`src/rtl/imm_ctrl_pkg.sv`:
```
// Shared types and widths for the immediate-extension controller.
// Mode and state encodings live here so the top and the extender agree on them.
package imm_ctrl_pkg;

    localparam int IMM_W  = 12;
    localparam int DATA_W = 16;
    localparam int HI_W   = 4;

    typedef enum logic [1:0] {
        MODE_ZX12 = 2'b00,
        MODE_SX12 = 2'b01,
        MODE_LD16 = 2'b10,
        MODE_ILL  = 2'b11
    } mode_e;

    typedef enum logic [1:0] {
        IDLE    = 2'b00,
        WAIT_HI = 2'b01,
        OUT     = 2'b10
    } state_e;

endpackage

```
`src/rtl/imm_extend_unit.sv`:
```
// Combinational 12->16 extender; sign_ext selects sign- or zero-extension.
// Latency 0, no flow control of its own.
module imm_extend_unit
    import imm_ctrl_pkg::*;
(
    input  logic [IMM_W-1:0]  imm,
    input  logic              sign_ext,
    output logic [DATA_W-1:0] ext
);

    assign ext = {{(DATA_W-IMM_W){sign_ext & imm[IMM_W-1]}}, imm};

endmodule

```
`src/rtl/imm_ctrl.sv`:
```
// Immediate controller: zero/sign-extends a 12-bit immediate or assembles a two-part 16-bit load.
// Latency 1 from request (or upper nibble) to out_valid; out_data held until out_ready.
// Mode 01 sign-extension exists only when IMM_SIGN_EXT_EN is defined; otherwise mode 01 is illegal.
module imm_ctrl
    import imm_ctrl_pkg::*;
#(
    parameter int unsigned HI_TIMEOUT = 15
) (
    input  logic              clk,
    input  logic              rst,
    input  logic              req_valid,
    output logic              req_ready,
    input  logic [1:0]        req_mode,
    input  logic [IMM_W-1:0]  imm_in,
    input  logic              hi_valid,
    output logic              hi_ready,
    input  logic [HI_W-1:0]   hi_nibble,
    output logic              out_valid,
    input  logic              out_ready,
    output logic [DATA_W-1:0] out_data,
    output logic              err
);

    localparam logic [7:0] TIMEOUT_C = 8'(HI_TIMEOUT);

    state_e              state_q, state_d;
    logic [DATA_W-1:0]   data_q, data_d;
    logic [IMM_W-1:0]    lo_q, lo_d;
    logic [7:0]          cnt_q, cnt_d;
    logic                err_q, err_d;
    logic [7:0]          cnt_inc;
    logic                sign_sel;
    logic [DATA_W-1:0]   ext_dat;

`ifdef IMM_SIGN_EXT_EN
    assign sign_sel = (req_mode == MODE_SX12);
`else
    assign sign_sel = 1'b0;
`endif

    imm_extend_unit u_ext (
        .imm      (imm_in),
        .sign_ext (sign_sel),
        .ext      (ext_dat)
    );

    always_comb begin
        state_d = state_q;
        data_d  = data_q;
        lo_d    = lo_q;
        cnt_d   = cnt_q;
        err_d   = 1'b0;
        cnt_inc = cnt_q + 8'd1;
        case (state_q)
            IDLE: begin
                if (req_valid) begin
                    case (mode_e'(req_mode))
                        MODE_ZX12: begin
                            data_d  = ext_dat;
                            state_d = OUT;
                        end
                        MODE_SX12: begin
`ifdef IMM_SIGN_EXT_EN
                            data_d  = ext_dat;
                            state_d = OUT;
`else
                            err_d   = 1'b1;
`endif
                        end
                        MODE_LD16: begin
                            lo_d    = imm_in;
                            cnt_d   = 8'd0;
                            state_d = WAIT_HI;
                        end
                        MODE_ILL: begin
                            err_d   = 1'b1;
                        end
                    endcase
                end
            end
            WAIT_HI: begin
                // An upper nibble arriving in the timeout cycle still wins.
                if (hi_valid) begin
                    data_d  = {hi_nibble, lo_q};
                    state_d = OUT;
                end else if (cnt_inc == TIMEOUT_C) begin
                    err_d   = 1'b1;
                    lo_d    = '0;
                    cnt_d   = 8'd0;
                    state_d = IDLE;
                end else begin
                    cnt_d   = cnt_inc;
                end
            end
            OUT: begin
                if (out_ready) begin
                    state_d = IDLE;
                end
            end
            default: state_d = IDLE;
        endcase
    end

    always_ff @(posedge clk or posedge rst) begin
        if (rst) begin
            state_q <= IDLE;
            data_q  <= '0;
            lo_q    <= '0;
            cnt_q   <= 8'd0;
            err_q   <= 1'b0;
        end else begin
            state_q <= state_d;
            data_q  <= data_d;
            lo_q    <= lo_d;
            cnt_q   <= cnt_d;
            err_q   <= err_d;
        end
    end

    assign req_ready = (state_q == IDLE);
    assign hi_ready  = (state_q == WAIT_HI);
    assign out_valid = (state_q == OUT);
    assign out_data  = data_q;
    assign err       = err_q;

endmodule

```
`config.mk`:
```
export PLATFORM = ihp-sg13g2
export DESIGN_NAME = imm_ctrl
export DESIGN_NICKNAME = d
export VERILOG_FILES = /design/src/rtl/imm_ctrl_pkg.sv /design/src/rtl/imm_extend_unit.sv /design/src/rtl/imm_ctrl.sv
export SDC_FILE = /design/constraint.sdc
export NUM_CORES = 1
export LEC_CHECK = 0
export BUFFER_PORTS_ARGS = -buffer_cell sg13g2_buf_4
export CAP_MARGIN = 20
export CORE_MARGIN = 20
export CORE_UTILIZATION = 40
export CTS_BUF_LIST = sg13g2_buf_8
export CTS_CLUSTER_SIZE = 6
export DETAILED_ROUTE_END_ITERATION = 10
export PLACE_DENSITY = 0.76
export SETUP_SLACK_MARGIN = 0.4
export SLEW_MARGIN = 25
export SYNTH_ARGS = -nofsm -noshare
export SYNTH_HDL_FRONTEND = slang
export SYNTH_HIERARCHICAL = 1
export SYNTH_SLANG_ARGS = --single-unit
```
`constraint.sdc`:
```
create_clock -name clk -period 0.9 [get_ports clk]
set_input_delay 0.045 -clock clk [delete_from_list [all_inputs] [get_ports clk]]
set_output_delay 0.045 -clock clk [all_outputs]
set_load 0.02 [all_outputs]
```
==> results of run 1 <==
## final cells by class
cell class / count / area (um^2)
flip-flops and latches: 39 / 1950
clock buffers: 9 / 212
tie cells: 1 / 7.26
repair buffers: 120 / 1940
inverters: 20 / 127
clock inverters: 6 / 32.7
fillers: 385 / 3020
multi-input cells: 130 / 1420
## layout by cell type, fill, tap and decap left out, types with 2 or more instances in the layout
cell,Yosys,final
nand2_1,28,27
buf_16,0,10
dfrbpq_1,39,17
nand2b_1,2,2
a21o_1,2,2
buf_2,1,7
a22oi_1,6,6
nor2b_2,0,2
o21ai_1,31,31
nand4_1,6,6
dfrbpq_2,0,22
nor2_2,3,6
nand3_1,8,8
buf_1,19,48
and2_1,2,2
nor2_1,6,3
nor2b_1,5,3
nand2b_2,2,2
inv_1,19,24
buf_4,2,25
buf_8,5,39
mux2_1,22,22
## logic make-up (layout without fill, tap and decap cells)
group           count (synthesis)  in the layout  synth area share [%]
compound gates                 39             39                  10.0
other cells                     1              1                 0.195
simple gates                   69             69                  16.4
mux                            22             22                  10.7
flops                          39             39                  51.4
buf+inv                        47            155                  11.2
## state kept, by name, indices dropped and copies added, names as in the netlist
| register | count |
|---|---|
| out_data | 16 |
| err | 1 |
| cnt_q | 8 |
| lo_q | 12 |
| state_q | 2 |
## how the worst max path moves through the flow
| stage | to | depth (start not counted) | from |
|---|---|---|---|
| after detailed placement | out_data[13] | 5 | state_q[0] |
| after floorplan | lo_q[0] | 7 | state_q[0] |
| final | cnt_q[6] | 5 | cnt_q[1] |
| after CTS | cnt_q[6] | 5 | cnt_q[1] |
| after global placement | cnt_q[1] | 7 | state_q[1] |
| after global routing | lo_q[4] | 5 | cnt_q[3] |
## power by group
group | internal, mW | total [mW] | switching, mW
clock network | 0.754 | 1.22 | 0.465
logic | 1.45 | 2.30 | 0.848
registers | 3.25 | 3.50 | 0.243
## through the flow
step / hold slack [ns] / cell area, um^2 / setup WS [ns]
2_1_floorplan: 0.141 / 3760 / -0.105
3_3_place_gp: 0.210 / 4480 / -0.0785
3_5_place_dp: 0.211 / 4480 / -0.107
4_1_cts: 0.0252 / 5430 / -0.0508
5_1_grt: 0.0245 / 5690 / -0.147
6_report: 0.0387 / 5690 / -0.0964
## critical path, stage by stage, from the launching register on
cell,delay [ns]
dfrbpq_2,0.19
buf_2,0.08
and4_1,0.17
nand3_1,0.17
mux2_1,0.16
a21o_1,0.11
## metal layers
layer | up-vias | track usage, % | part of all wire (%)
Metal1 | 961 | - | -
Metal4 | 0 | 0 | 2.9
Metal3 | 46 | 8.98 | 42
Metal5 | - | 0 | 0
Metal2 | 799 | 15.6 | 55
## what timing repair did
action	4_1_cts	5_1_grt
hold buffers	0	0
resized for setup	76	17
setup buffers	10	18
pin swaps	15	19
gates cloned	0	0
endpoints found under the setup margin	58	59
==> flow_metrics.env, run 1 <==
export IMPL_place_congestion=0.493
export IMPL_metal4_wirelength_um=236
export IMPL_die_area_mm2=0.0186
export IMPL_relSlewSlack_pct=90.6
export IMPL_grt_first_pass_wirelength_um=12000
export IMPL_synth_seq_area_share_pct=51.4
export IMPL_antenna_cells=0
export IMPL_ys_flop_type="dfrbpq_1"
export IMPL_critical_path_peak_fanout=3
export IMPL_area_growth_synth_to_final_pct=53.1
export IMPL_fin_setup_tns_ns=-1.95
export IMPL_numPlacedInstances=282
export IMPL_avgViaCountPerCell=5.56
export IMPL_worst_hold_path_endpoint="lo_q[7]"
export IMPL_min_period_ns=0.996
export IMPL_sinks_on_clock_net=39
export IMPL_utilization_pct=65.3
export IMPL_ys_warnings_count=4
export IMPL_metal3_wirelength_um=3410
export IMPL_cts_max_level=3
export IMPL_die_span_in_x_um=136
export IMPL_antenna_violations_before_repair=0
export IMPL_unrepaired_setup_endpoints_after_global_routing="true"
export IMPL_final_layout_size_suffix_gt1_share_pct=36.6
export IMPL_worst_ep_required_time_ns=0.95
export IMPL_hp_start="imm_in[7]"
export IMPL_run_status="complete, but fails checks"
export IMPL_row_count=24
export IMPL_drcViolationCount=0
export IMPL_yosys_top_cells_count="39 x dfrbpq_1, 31 x o21ai_1, 28 x nand2_1, 22 x mux2_1"
export IMPL_routed_metal2_length_um=4480
export IMPL_drv_fanout=0
export IMPL_final_hold_violation_count=0
export IMPL_cellLeakagePower_nw=258
export IMPL_most_frequently_used_cell_type_in_the_post_synthesis_netlist="dfrbpq_1"
export IMPL_synth_top_cells_by_area="dfrbpq_1 51%, mux2_1 11%, o21ai_1 7.6%, nand2_1 5.5%, buf_1 3.7%"
export IMPL_timing_reg2reg_worst_path_depth=5
export IMPL_nNetsFinal=344
export IMPL_cell_variety_after_synth=26
export IMPL_mappedNetlistArea_mm2=0.00371
export IMPL_pin_count_of_the_biggest_net_entering_global_routing=9
export IMPL_finalCritPeriodShare_pct=111
export IMPL_timing_clock_skew_ns=0.00506
export IMPL_ctsRootBufferMaster="buf_8"
export IMPL_power_density_cell_area_mw_per_mm2=1230
export IMPL_grt_pass1_vias=1824
export IMPL_max_freq_ghz=1.00
export IMPL_clkTransAtPathRegs_ns=0.03
export IMPL_start_util_pct=42.6
export IMPL_min_path_type="primary input to flip-flop"
export IMPL_violations="setup timing"
export IMPL_num_tap_cells=0
export IMPL_finalSetupViolCount=39
export IMPL_grt_overflow_total=0
export IMPL_grtUsageTotal_pct=5.95
export IMPL_postLayoutSetupSlackWorst_ns=-0.0964
export IMPL_syn_num_nets=240
export IMPL_ff2ff_setup_slack_ns=-0.1
export IMPL_postSynthAreaPerCell_um2=17.1
export IMPL_finalNonFillerCells=325
export IMPL_r2r_start="cnt_q[1]"
export IMPL_cts_buffers=9
export IMPL_total_power_mw=7.02
export IMPL_holdPathStages=3
export IMPL_vias=1806
export IMPL_routed_wirelength_um=8130
export IMPL_drt_initial_drc_count=114
export IMPL_transition_time_at_the_pin_with_the_least_slew_margin_ns=0.235
export IMPL_ys_ff_latch=39
export IMPL_drt_wirelength_per_cell_um=25.0
export IMPL_r2r_end="cnt_q[6]"
export IMPL_die_h_um=136
export IMPL_synthesis_instances=217
export IMPL_setup_worst_path_end_class="flip-flop"
export IMPL_worst_setup_path_category="flip-flop to flip-flop"
export IMPL_max_vdd_ir_drop_mv=10.5
export IMPL_worstSkewPairLatency_ns=0.17
export IMPL_synth_top_area_share_pct=51.4
export IMPL_drt_pass1_iterations=4
export IMPL_worstPathArrival_ns=1.04
export IMPL_placeableCoreArea_mm2=0.00871
export IMPL_detailed_place_hpwl_um=5650
export IMPL_port_buffer_count=42
export IMPL_max_cap_viol_count=0
export IMPL_cts_path_max_buffers=2
export IMPL_synth_largest_area_cell="dfrbpq_1"
export IMPL_top_level_ports=43
export IMPL_tritoncts_clock_tree="done"
export IMPL_drt_antenna_violating_nets=0
export IMPL_finalMaxSlewViolations=0
export IMPL_cp_start_kind="flip-flop"
Note: power is estimated with default switching activity, not from simulation.
==> run 2: changes to the inputs <==
--- a/config.mk
+++ b/config.mk
@@ -12,7 +12,7 @@
 export CTS_BUF_LIST = sg13g2_buf_8
 export CTS_CLUSTER_SIZE = 6
 export DETAILED_ROUTE_END_ITERATION = 10
-export PLACE_DENSITY = 0.76
+export PLACE_DENSITY = 0.74
 export SETUP_SLACK_MARGIN = 0.4
 export SLEW_MARGIN = 25
 export SYNTH_ARGS = -nofsm -noshare
==> constraint.sdc (replaced) <==
create_clock -name clk -period 1.2 [get_ports clk]
set_input_delay 0.06 -clock clk [delete_from_list [all_inputs] [get_ports clk]]
set_output_delay 0.06 -clock clk [all_outputs]
set_load 0.02 [all_outputs]
==> run 2 against run 1 <==
Effect of this change:
- the flow now finishes without violations
- cell count down 7.4%
- sequential cell count unchanged
- clock-buffer cell count unchanged
- combinational power down 45%
- total power down 33%
- largest power group unchanged
==> flow_metrics.env, run 2 (same netlist as run 1, synthesis figures left out) <==
export IMPL_ctsRootBufferMaster="buf_8"
export IMPL_max_cap_viol_count=0
export IMPL_internal_dissipation_mw=3.68
export IMPL_worst_ep_required_time_ns=1.25
export IMPL_cp_start_kind="flip-flop"
export IMPL_drt_pass1_iterations=4
export IMPL_sinks_on_clock_net=39
export IMPL_place_congestion=0.481
export IMPL_placeableCoreArea_mm2=0.00871
export IMPL_pre_cts_ws_ns=0.0725
export IMPL_drt_wirelength_per_cell_um=24.2
export IMPL_total_power_mw=4.73
export IMPL_die_span_in_x_um=136
export IMPL_drt_initial_drc_count=135
export IMPL_finalMaxSlewViolations=0
export IMPL_port_buffer_count=42
export IMPL_timing_clock_skew_ns=0.00200
export IMPL_power_density_cell_area_mw_per_mm2=922
export IMPL_grtUsageTotal_pct=5.36
export IMPL_power_switching_mw=1.05
export IMPL_cts_max_level=3
export IMPL_finalCritPeriodShare_pct=85.0
export IMPL_metal4_wirelength_um=339
export IMPL_cts_buffers=9
export IMPL_routed_wirelength_um=7290
export IMPL_combinationalPowerShare_pct=26.9
export IMPL_seqPwrFrac_pct=53.8
export IMPL_transition_time_at_the_pin_with_the_least_slew_margin_ns=0.214
export IMPL_run_status="completed"
export IMPL_finalSetupViolCount=0
export IMPL_grt_pass1_vias=1671
export IMPL_antenna_cells=0
export IMPL_part_of_the_total_power_dissipated_in_the_clock_network_pct=19.4
export IMPL_area_growth_synth_to_final_pct=38.1
export IMPL_start_util_pct=42.6
export IMPL_metal3_wirelength_um=3140
export IMPL_final_common_cell="buf_4"
export IMPL_tritoncts_clock_tree="done"
export IMPL_num_tap_cells=0
export IMPL_clkTransAtPathRegs_ns=0.03
export IMPL_row_count=24
export IMPL_grt_first_pass_wirelength_um=10700
export IMPL_numPlacedInstances=256
export IMPL_min_period_ns=1.02
export IMPL_drv_fanout=0
export IMPL_fin_setup_tns_ns=0
export IMPL_swShare_pct=22.2
export IMPL_avgViaCountPerCell=5.59
export IMPL_vias=1684
export IMPL_min_path_type="primary input to flip-flop"
export IMPL_worstSkewPairLatency_ns=0.17
export IMPL_unrepaired_setup_endpoints_after_global_routing="true"
export IMPL_drcViolationCount=0
export IMPL_final_layout_size_suffix_gt1_share_pct=34.2
export IMPL_final_hold_violation_count=0
export IMPL_nNetsFinal=320
export IMPL_max_vdd_ir_drop_mv=6.41
export IMPL_layout_cells_most_common_list="46 x buf_4, 33 x dfrbpq_1, 31 x o21ai_1"
export IMPL_worstPathArrival_ns=1.07
export IMPL_cts_path_max_buffers=2
export IMPL_pin_count_of_the_biggest_net_entering_global_routing=9
export IMPL_number_of_flip_flops_under_the_largest_register_name=16
export IMPL_hold_ws_ns=0.0515
export IMPL_die_h_um=136
export IMPL_grt_overflow_total=0
export IMPL_cellLeakagePower_nw=271
export IMPL_max_freq_ghz=0.981
export IMPL_detailed_place_hpwl_um=5170
export IMPL_top_level_ports=43
export IMPL_worst_setup_path_category="flip-flop to flip-flop"
export IMPL_critical_path_peak_fanout=8
export IMPL_relSlewSlack_pct=91.5
export IMPL_drt_antenna_violating_nets=0
export IMPL_setup_worst_path_end_class="flip-flop"
export IMPL_die_area_mm2=0.0186
export IMPL_routed_metal2_length_um=3790
export IMPL_finalNonFillerCells=301
export IMPL_postLayoutSetupSlackWorst_ns=0.180
export IMPL_antenna_violations_before_repair=0
run 2: cell count changes in the layout (fill, tap and decap cells not counted), moves of 16 or more:
| cell | previous run | this run |
|---|---|---|
| dfrbpq_1 | 17 | 33 |
| dfrbpq_2 | 22 | 6 |
| buf_1 | 48 | 26 |
| buf_4 | 25 | 46 |
| buf_8 | 39 | 17 |
run 2: layout make-up:
type	instances	area, um^2
Sequential cell	39	1920
Tie cell	1	7.26
Multi-Input combinational cell	130	1420
Clock inverter	6	32.7
Fill cell	446	3580
Inverter	20	123
Clock buffer	9	212
Timing Repair Buffer	96	1410
run 2: layer usage:
| metal | up-vias | GRT usage (%) | share of wire, % |
|---|---|---|---|
| Metal3 | 50 | 8.73 | 43 |
| Metal2 | 720 | 13.0 | 52 |
| Metal4 | 4 | 0.206 | 4.6 |
| Metal5 | - | 0 | 0.38 |
| Metal1 | 910 | - | - |
run 2: what timing repair did:
action | CTS | global route
setup buffers | 23 | 7
hold buffers | 0 | 0
hold endpoints to repair | 0 | 0
resized for setup | 33 | 25
pin swaps | 17 | 22
endpoints found under the setup margin | 40 | 40
run 2: per-stage QoR:
step | instance area, um^2 | util (%)
floorplan | 3750 | -
global placement | 4250 | 48.8
detailed placement | 4250 | 48.8
CTS | 4820 | 55.4
global route | 5130 | 58.9
finish | 5130 | 58.9
run 2: worst max-delay path, stage by stage, from the launching register on:
cell and delay (ns):
dfrbpq_2 0.20, and2_1 0.11, nand4_1 0.18, a22oi_1 0.16, buf_4 0.16, o21ai_1 0.08
run 2: worst paths after layout:
kind | startpoint | cells after the start | end | slack (ns)
max in group asynchronous | rst | 4 | err | 0.68
min | imm_in[5] | 3 | lo_q[5] | 0.05
min reg2reg | lo_q[8] | 2 | lo_q[8] | 0.30
max | cnt_q[3] | 5 | lo_q[3] | 0.18
min in group asynchronous | rst | 2 | out_data[1] | 0.16
max reg2reg | cnt_q[3] | 5 | lo_q[3] | 0.18
run 2: power by group through the flow:
stage	combinational, mW	sequential [mW]	clock, mW
floorplan	0.520	2.66	0
global placement	1.04	2.56	0
detailed placement	1.06	2.57	0
CTS	1.17	2.55	0.939
global route	1.37	2.57	0.993
finish	1.27	2.54	0.916
==> run 3: changes to the inputs <==
==> constraint.sdc (replaced) <==
create_clock -name clk -period 1.1 [get_ports clk]
set_input_delay 0.055 -clock clk [delete_from_list [all_inputs] [get_ports clk]]
set_output_delay 0.055 -clock clk [all_outputs]
set_load 0.02 [all_outputs]
==> run 3 against run 2 <==
Effect of this change:
- total power increased by 9.1%
- non-clock buffer count decreased by 2
- first-iteration DRC count decreased by 59%
- combinational power increased by 9%
- largest power group unchanged
- via count decreased by 0.36%
- critical endpoint is now lo_q[6]
- critical path type unchanged
==> flow_metrics.env, run 3 (same netlist as run 1, synthesis figures left out) <==
export IMPL_run_status="completed"
export IMPL_port_buffer_count=42
export IMPL_antenna_violations_before_repair=0
export IMPL_finalMaxSlewViolations=0
export IMPL_worst_hold_path_endpoint="lo_q[9]"
export IMPL_grt_overflow_total=0
export IMPL_die_h_um=136
export IMPL_pin_count_of_the_biggest_net_entering_global_routing=9
export IMPL_max_vdd_ir_drop_mv=7.12
export IMPL_drt_initial_drc_count=55
export IMPL_drt_antenna_violating_nets=0
export IMPL_worst_ep_required_time_ns=1.15
export IMPL_timing_reg2reg_worst_path_depth=5
export IMPL_grt_first_pass_wirelength_um=10900
export IMPL_nNetsFinal=318
export IMPL_timing_clock_skew_ns=0.00261
export IMPL_clkTransAtPathRegs_ns=0.03
export IMPL_ff2ff_setup_slack_ns=0.12
export IMPL_place_congestion=0.489
export IMPL_avgViaCountPerCell=5.61
export IMPL_die_area_mm2=0.0186
export IMPL_worstSkewPairLatency_ns=0.17
export IMPL_drv_fanout=0
export IMPL_final_layout_size_suffix_gt1_share_pct=34.1
export IMPL_layout_cells_most_common_list="44 x buf_4, 32 x dfrbpq_1, 31 x o21ai_1"
export IMPL_antenna_cells=0
export IMPL_transition_time_at_the_pin_with_the_least_slew_margin_ns=0.259
export IMPL_metal4_wirelength_um=185
export IMPL_cts_path_max_buffers=2
export IMPL_start_util_pct=42.6
export IMPL_num_fill_cells=446
export IMPL_top_level_ports=43
export IMPL_die_span_in_x_um=136
export IMPL_tritoncts_clock_tree="done"
export IMPL_final_hold_violation_count=0
export IMPL_cts_max_level=3
export IMPL_number_of_flip_flops_under_the_largest_register_name=16
export IMPL_drt_wirelength_per_cell_um=24.1
export IMPL_grt_pass1_vias=1742
export IMPL_relSlewSlack_pct=89.7
export IMPL_utilization_pct=57.3
export IMPL_min_path_type="primary input to flip-flop"
export IMPL_row_count=24
export IMPL_final_seq_area_mm2=0.00192
export IMPL_ctsRootBufferMaster="buf_8"
export IMPL_routed_wirelength_um=7200
export IMPL_cellLeakagePower_nw=277
export IMPL_cts_buffers=9
export IMPL_drcViolationCount=0
export IMPL_unrepaired_setup_endpoints_after_global_routing="true"
export IMPL_max_cap_viol_count=0
export IMPL_min_period_ns=0.979
export IMPL_critical_path_peak_fanout=8
export IMPL_finalSetupViolCount=0
export IMPL_detailed_place_hpwl_um=5100
export IMPL_metal3_wirelength_um=3070
export IMPL_area_growth_synth_to_final_pct=34.4
export IMPL_final_common_cell="buf_4"
export IMPL_max_freq_ghz=1.02
export IMPL_r2r_start="cnt_q[1]"
export IMPL_holdPathStages=3
export IMPL_vias=1678
export IMPL_cp_start_kind="flip-flop"
export IMPL_sinks_on_clock_net=39
export IMPL_worstPathArrival_ns=1.03
export IMPL_hp_start="imm_in[9]"
export IMPL_finalCritPeriodShare_pct=89.0
export IMPL_power_density_cell_area_mw_per_mm2=1030
export IMPL_setup_worst_path_end_class="flip-flop"
export IMPL_num_tap_cells=0
export IMPL_grtUsageTotal_pct=5.41
export IMPL_drt_pass1_iterations=4
export IMPL_routed_metal2_length_um=3940
export IMPL_multi_input_area_mm2=0.00143
export IMPL_fin_setup_tns_ns=0
export IMPL_placeableCoreArea_mm2=0.00871
export IMPL_worst_setup_path_category="flip-flop to flip-flop"
export IMPL_r2r_end="lo_q[6]"
## run 3: cell types whose count changed in the layout (fill, tap and decap cells not counted), moves of 2 or more
cell,change
buf_1,+2
buf_2,-2
nand2_1,+2
nand2_2,-2
buf_8,+5
buf_4,-2
buf_16,-5
## run 3: timing repair
| action | in CTS | in global routing |
|---|---|---|
| setup endpoints to repair | 42 | 42 |
| cloned | 0 | 0 |
| hold buffers | 0 | 0 |
| resized for setup | 32 | 19 |
| pin swaps | 8 | 17 |
| setup buffers | 22 | 5 |
## run 3: layout make-up
type / instances / area share, %
inverter: 20 / 2.47
timing repair buffer: 94 / 25.4
clock inverter: 6 / 0.654
tie: 1 / 0.145
multi-input combinational: 130 / 28.6
clock buffer: 9 / 4.25
sequential: 39 / 38.5
## run 3: report_power, final
group	switching, mW	internal, mW
Combinational	0.602	0.775
Clock	0.390	0.617
Sequential	0.164	2.61
Total	1.16	4.00
## run 3: through the flow
step / power, mW / hold slack [ns] / area, um^2 / instances / setup WS (ns)
final: 5.16 / 0.0453 / 4990 / 299 / 0.121
after global routing: 5.39 / 0.0496 / 4990 / 299 / 0.0383
after CTS: 5.11 / 0.0376 / 4810 / 294 / 0.150
after detailed placement: 3.96 / 0.221 / 4250 / 257 / 0.0190
after global placement: 3.94 / 0.219 / 4250 / 257 / 0.0412
after floorplan: 3.47 / 0.151 / 3750 / 217 / 0.0953
## run 3: layer usage
layer,track usage [%],part of all wire [%]
Metal5,0,0
Metal4,0.0515,2.6
Metal3,8.55,43
Metal2,13.6,55
## run 3: worst max-delay path, stage by stage (launching register included)
cell and delay, ns:
dfrbpq_2 0.20, nor2b_2 0.12, nand4_1 0.16, a22oi_1 0.14, buf_4 0.16, o21ai_1 0.07
## run 3: worst max path at each step
stage,start,endpoint,cells after the start
after floorplan,state_q[0],lo_q[0],7
final,cnt_q[1],lo_q[6],5
after CTS,state_q[1],out_data[13],6
after global placement,state_q[0],lo_q[10],6
after global routing,cnt_q[1],lo_q[6],5
after detailed placement,state_q[0],lo_q[10],6
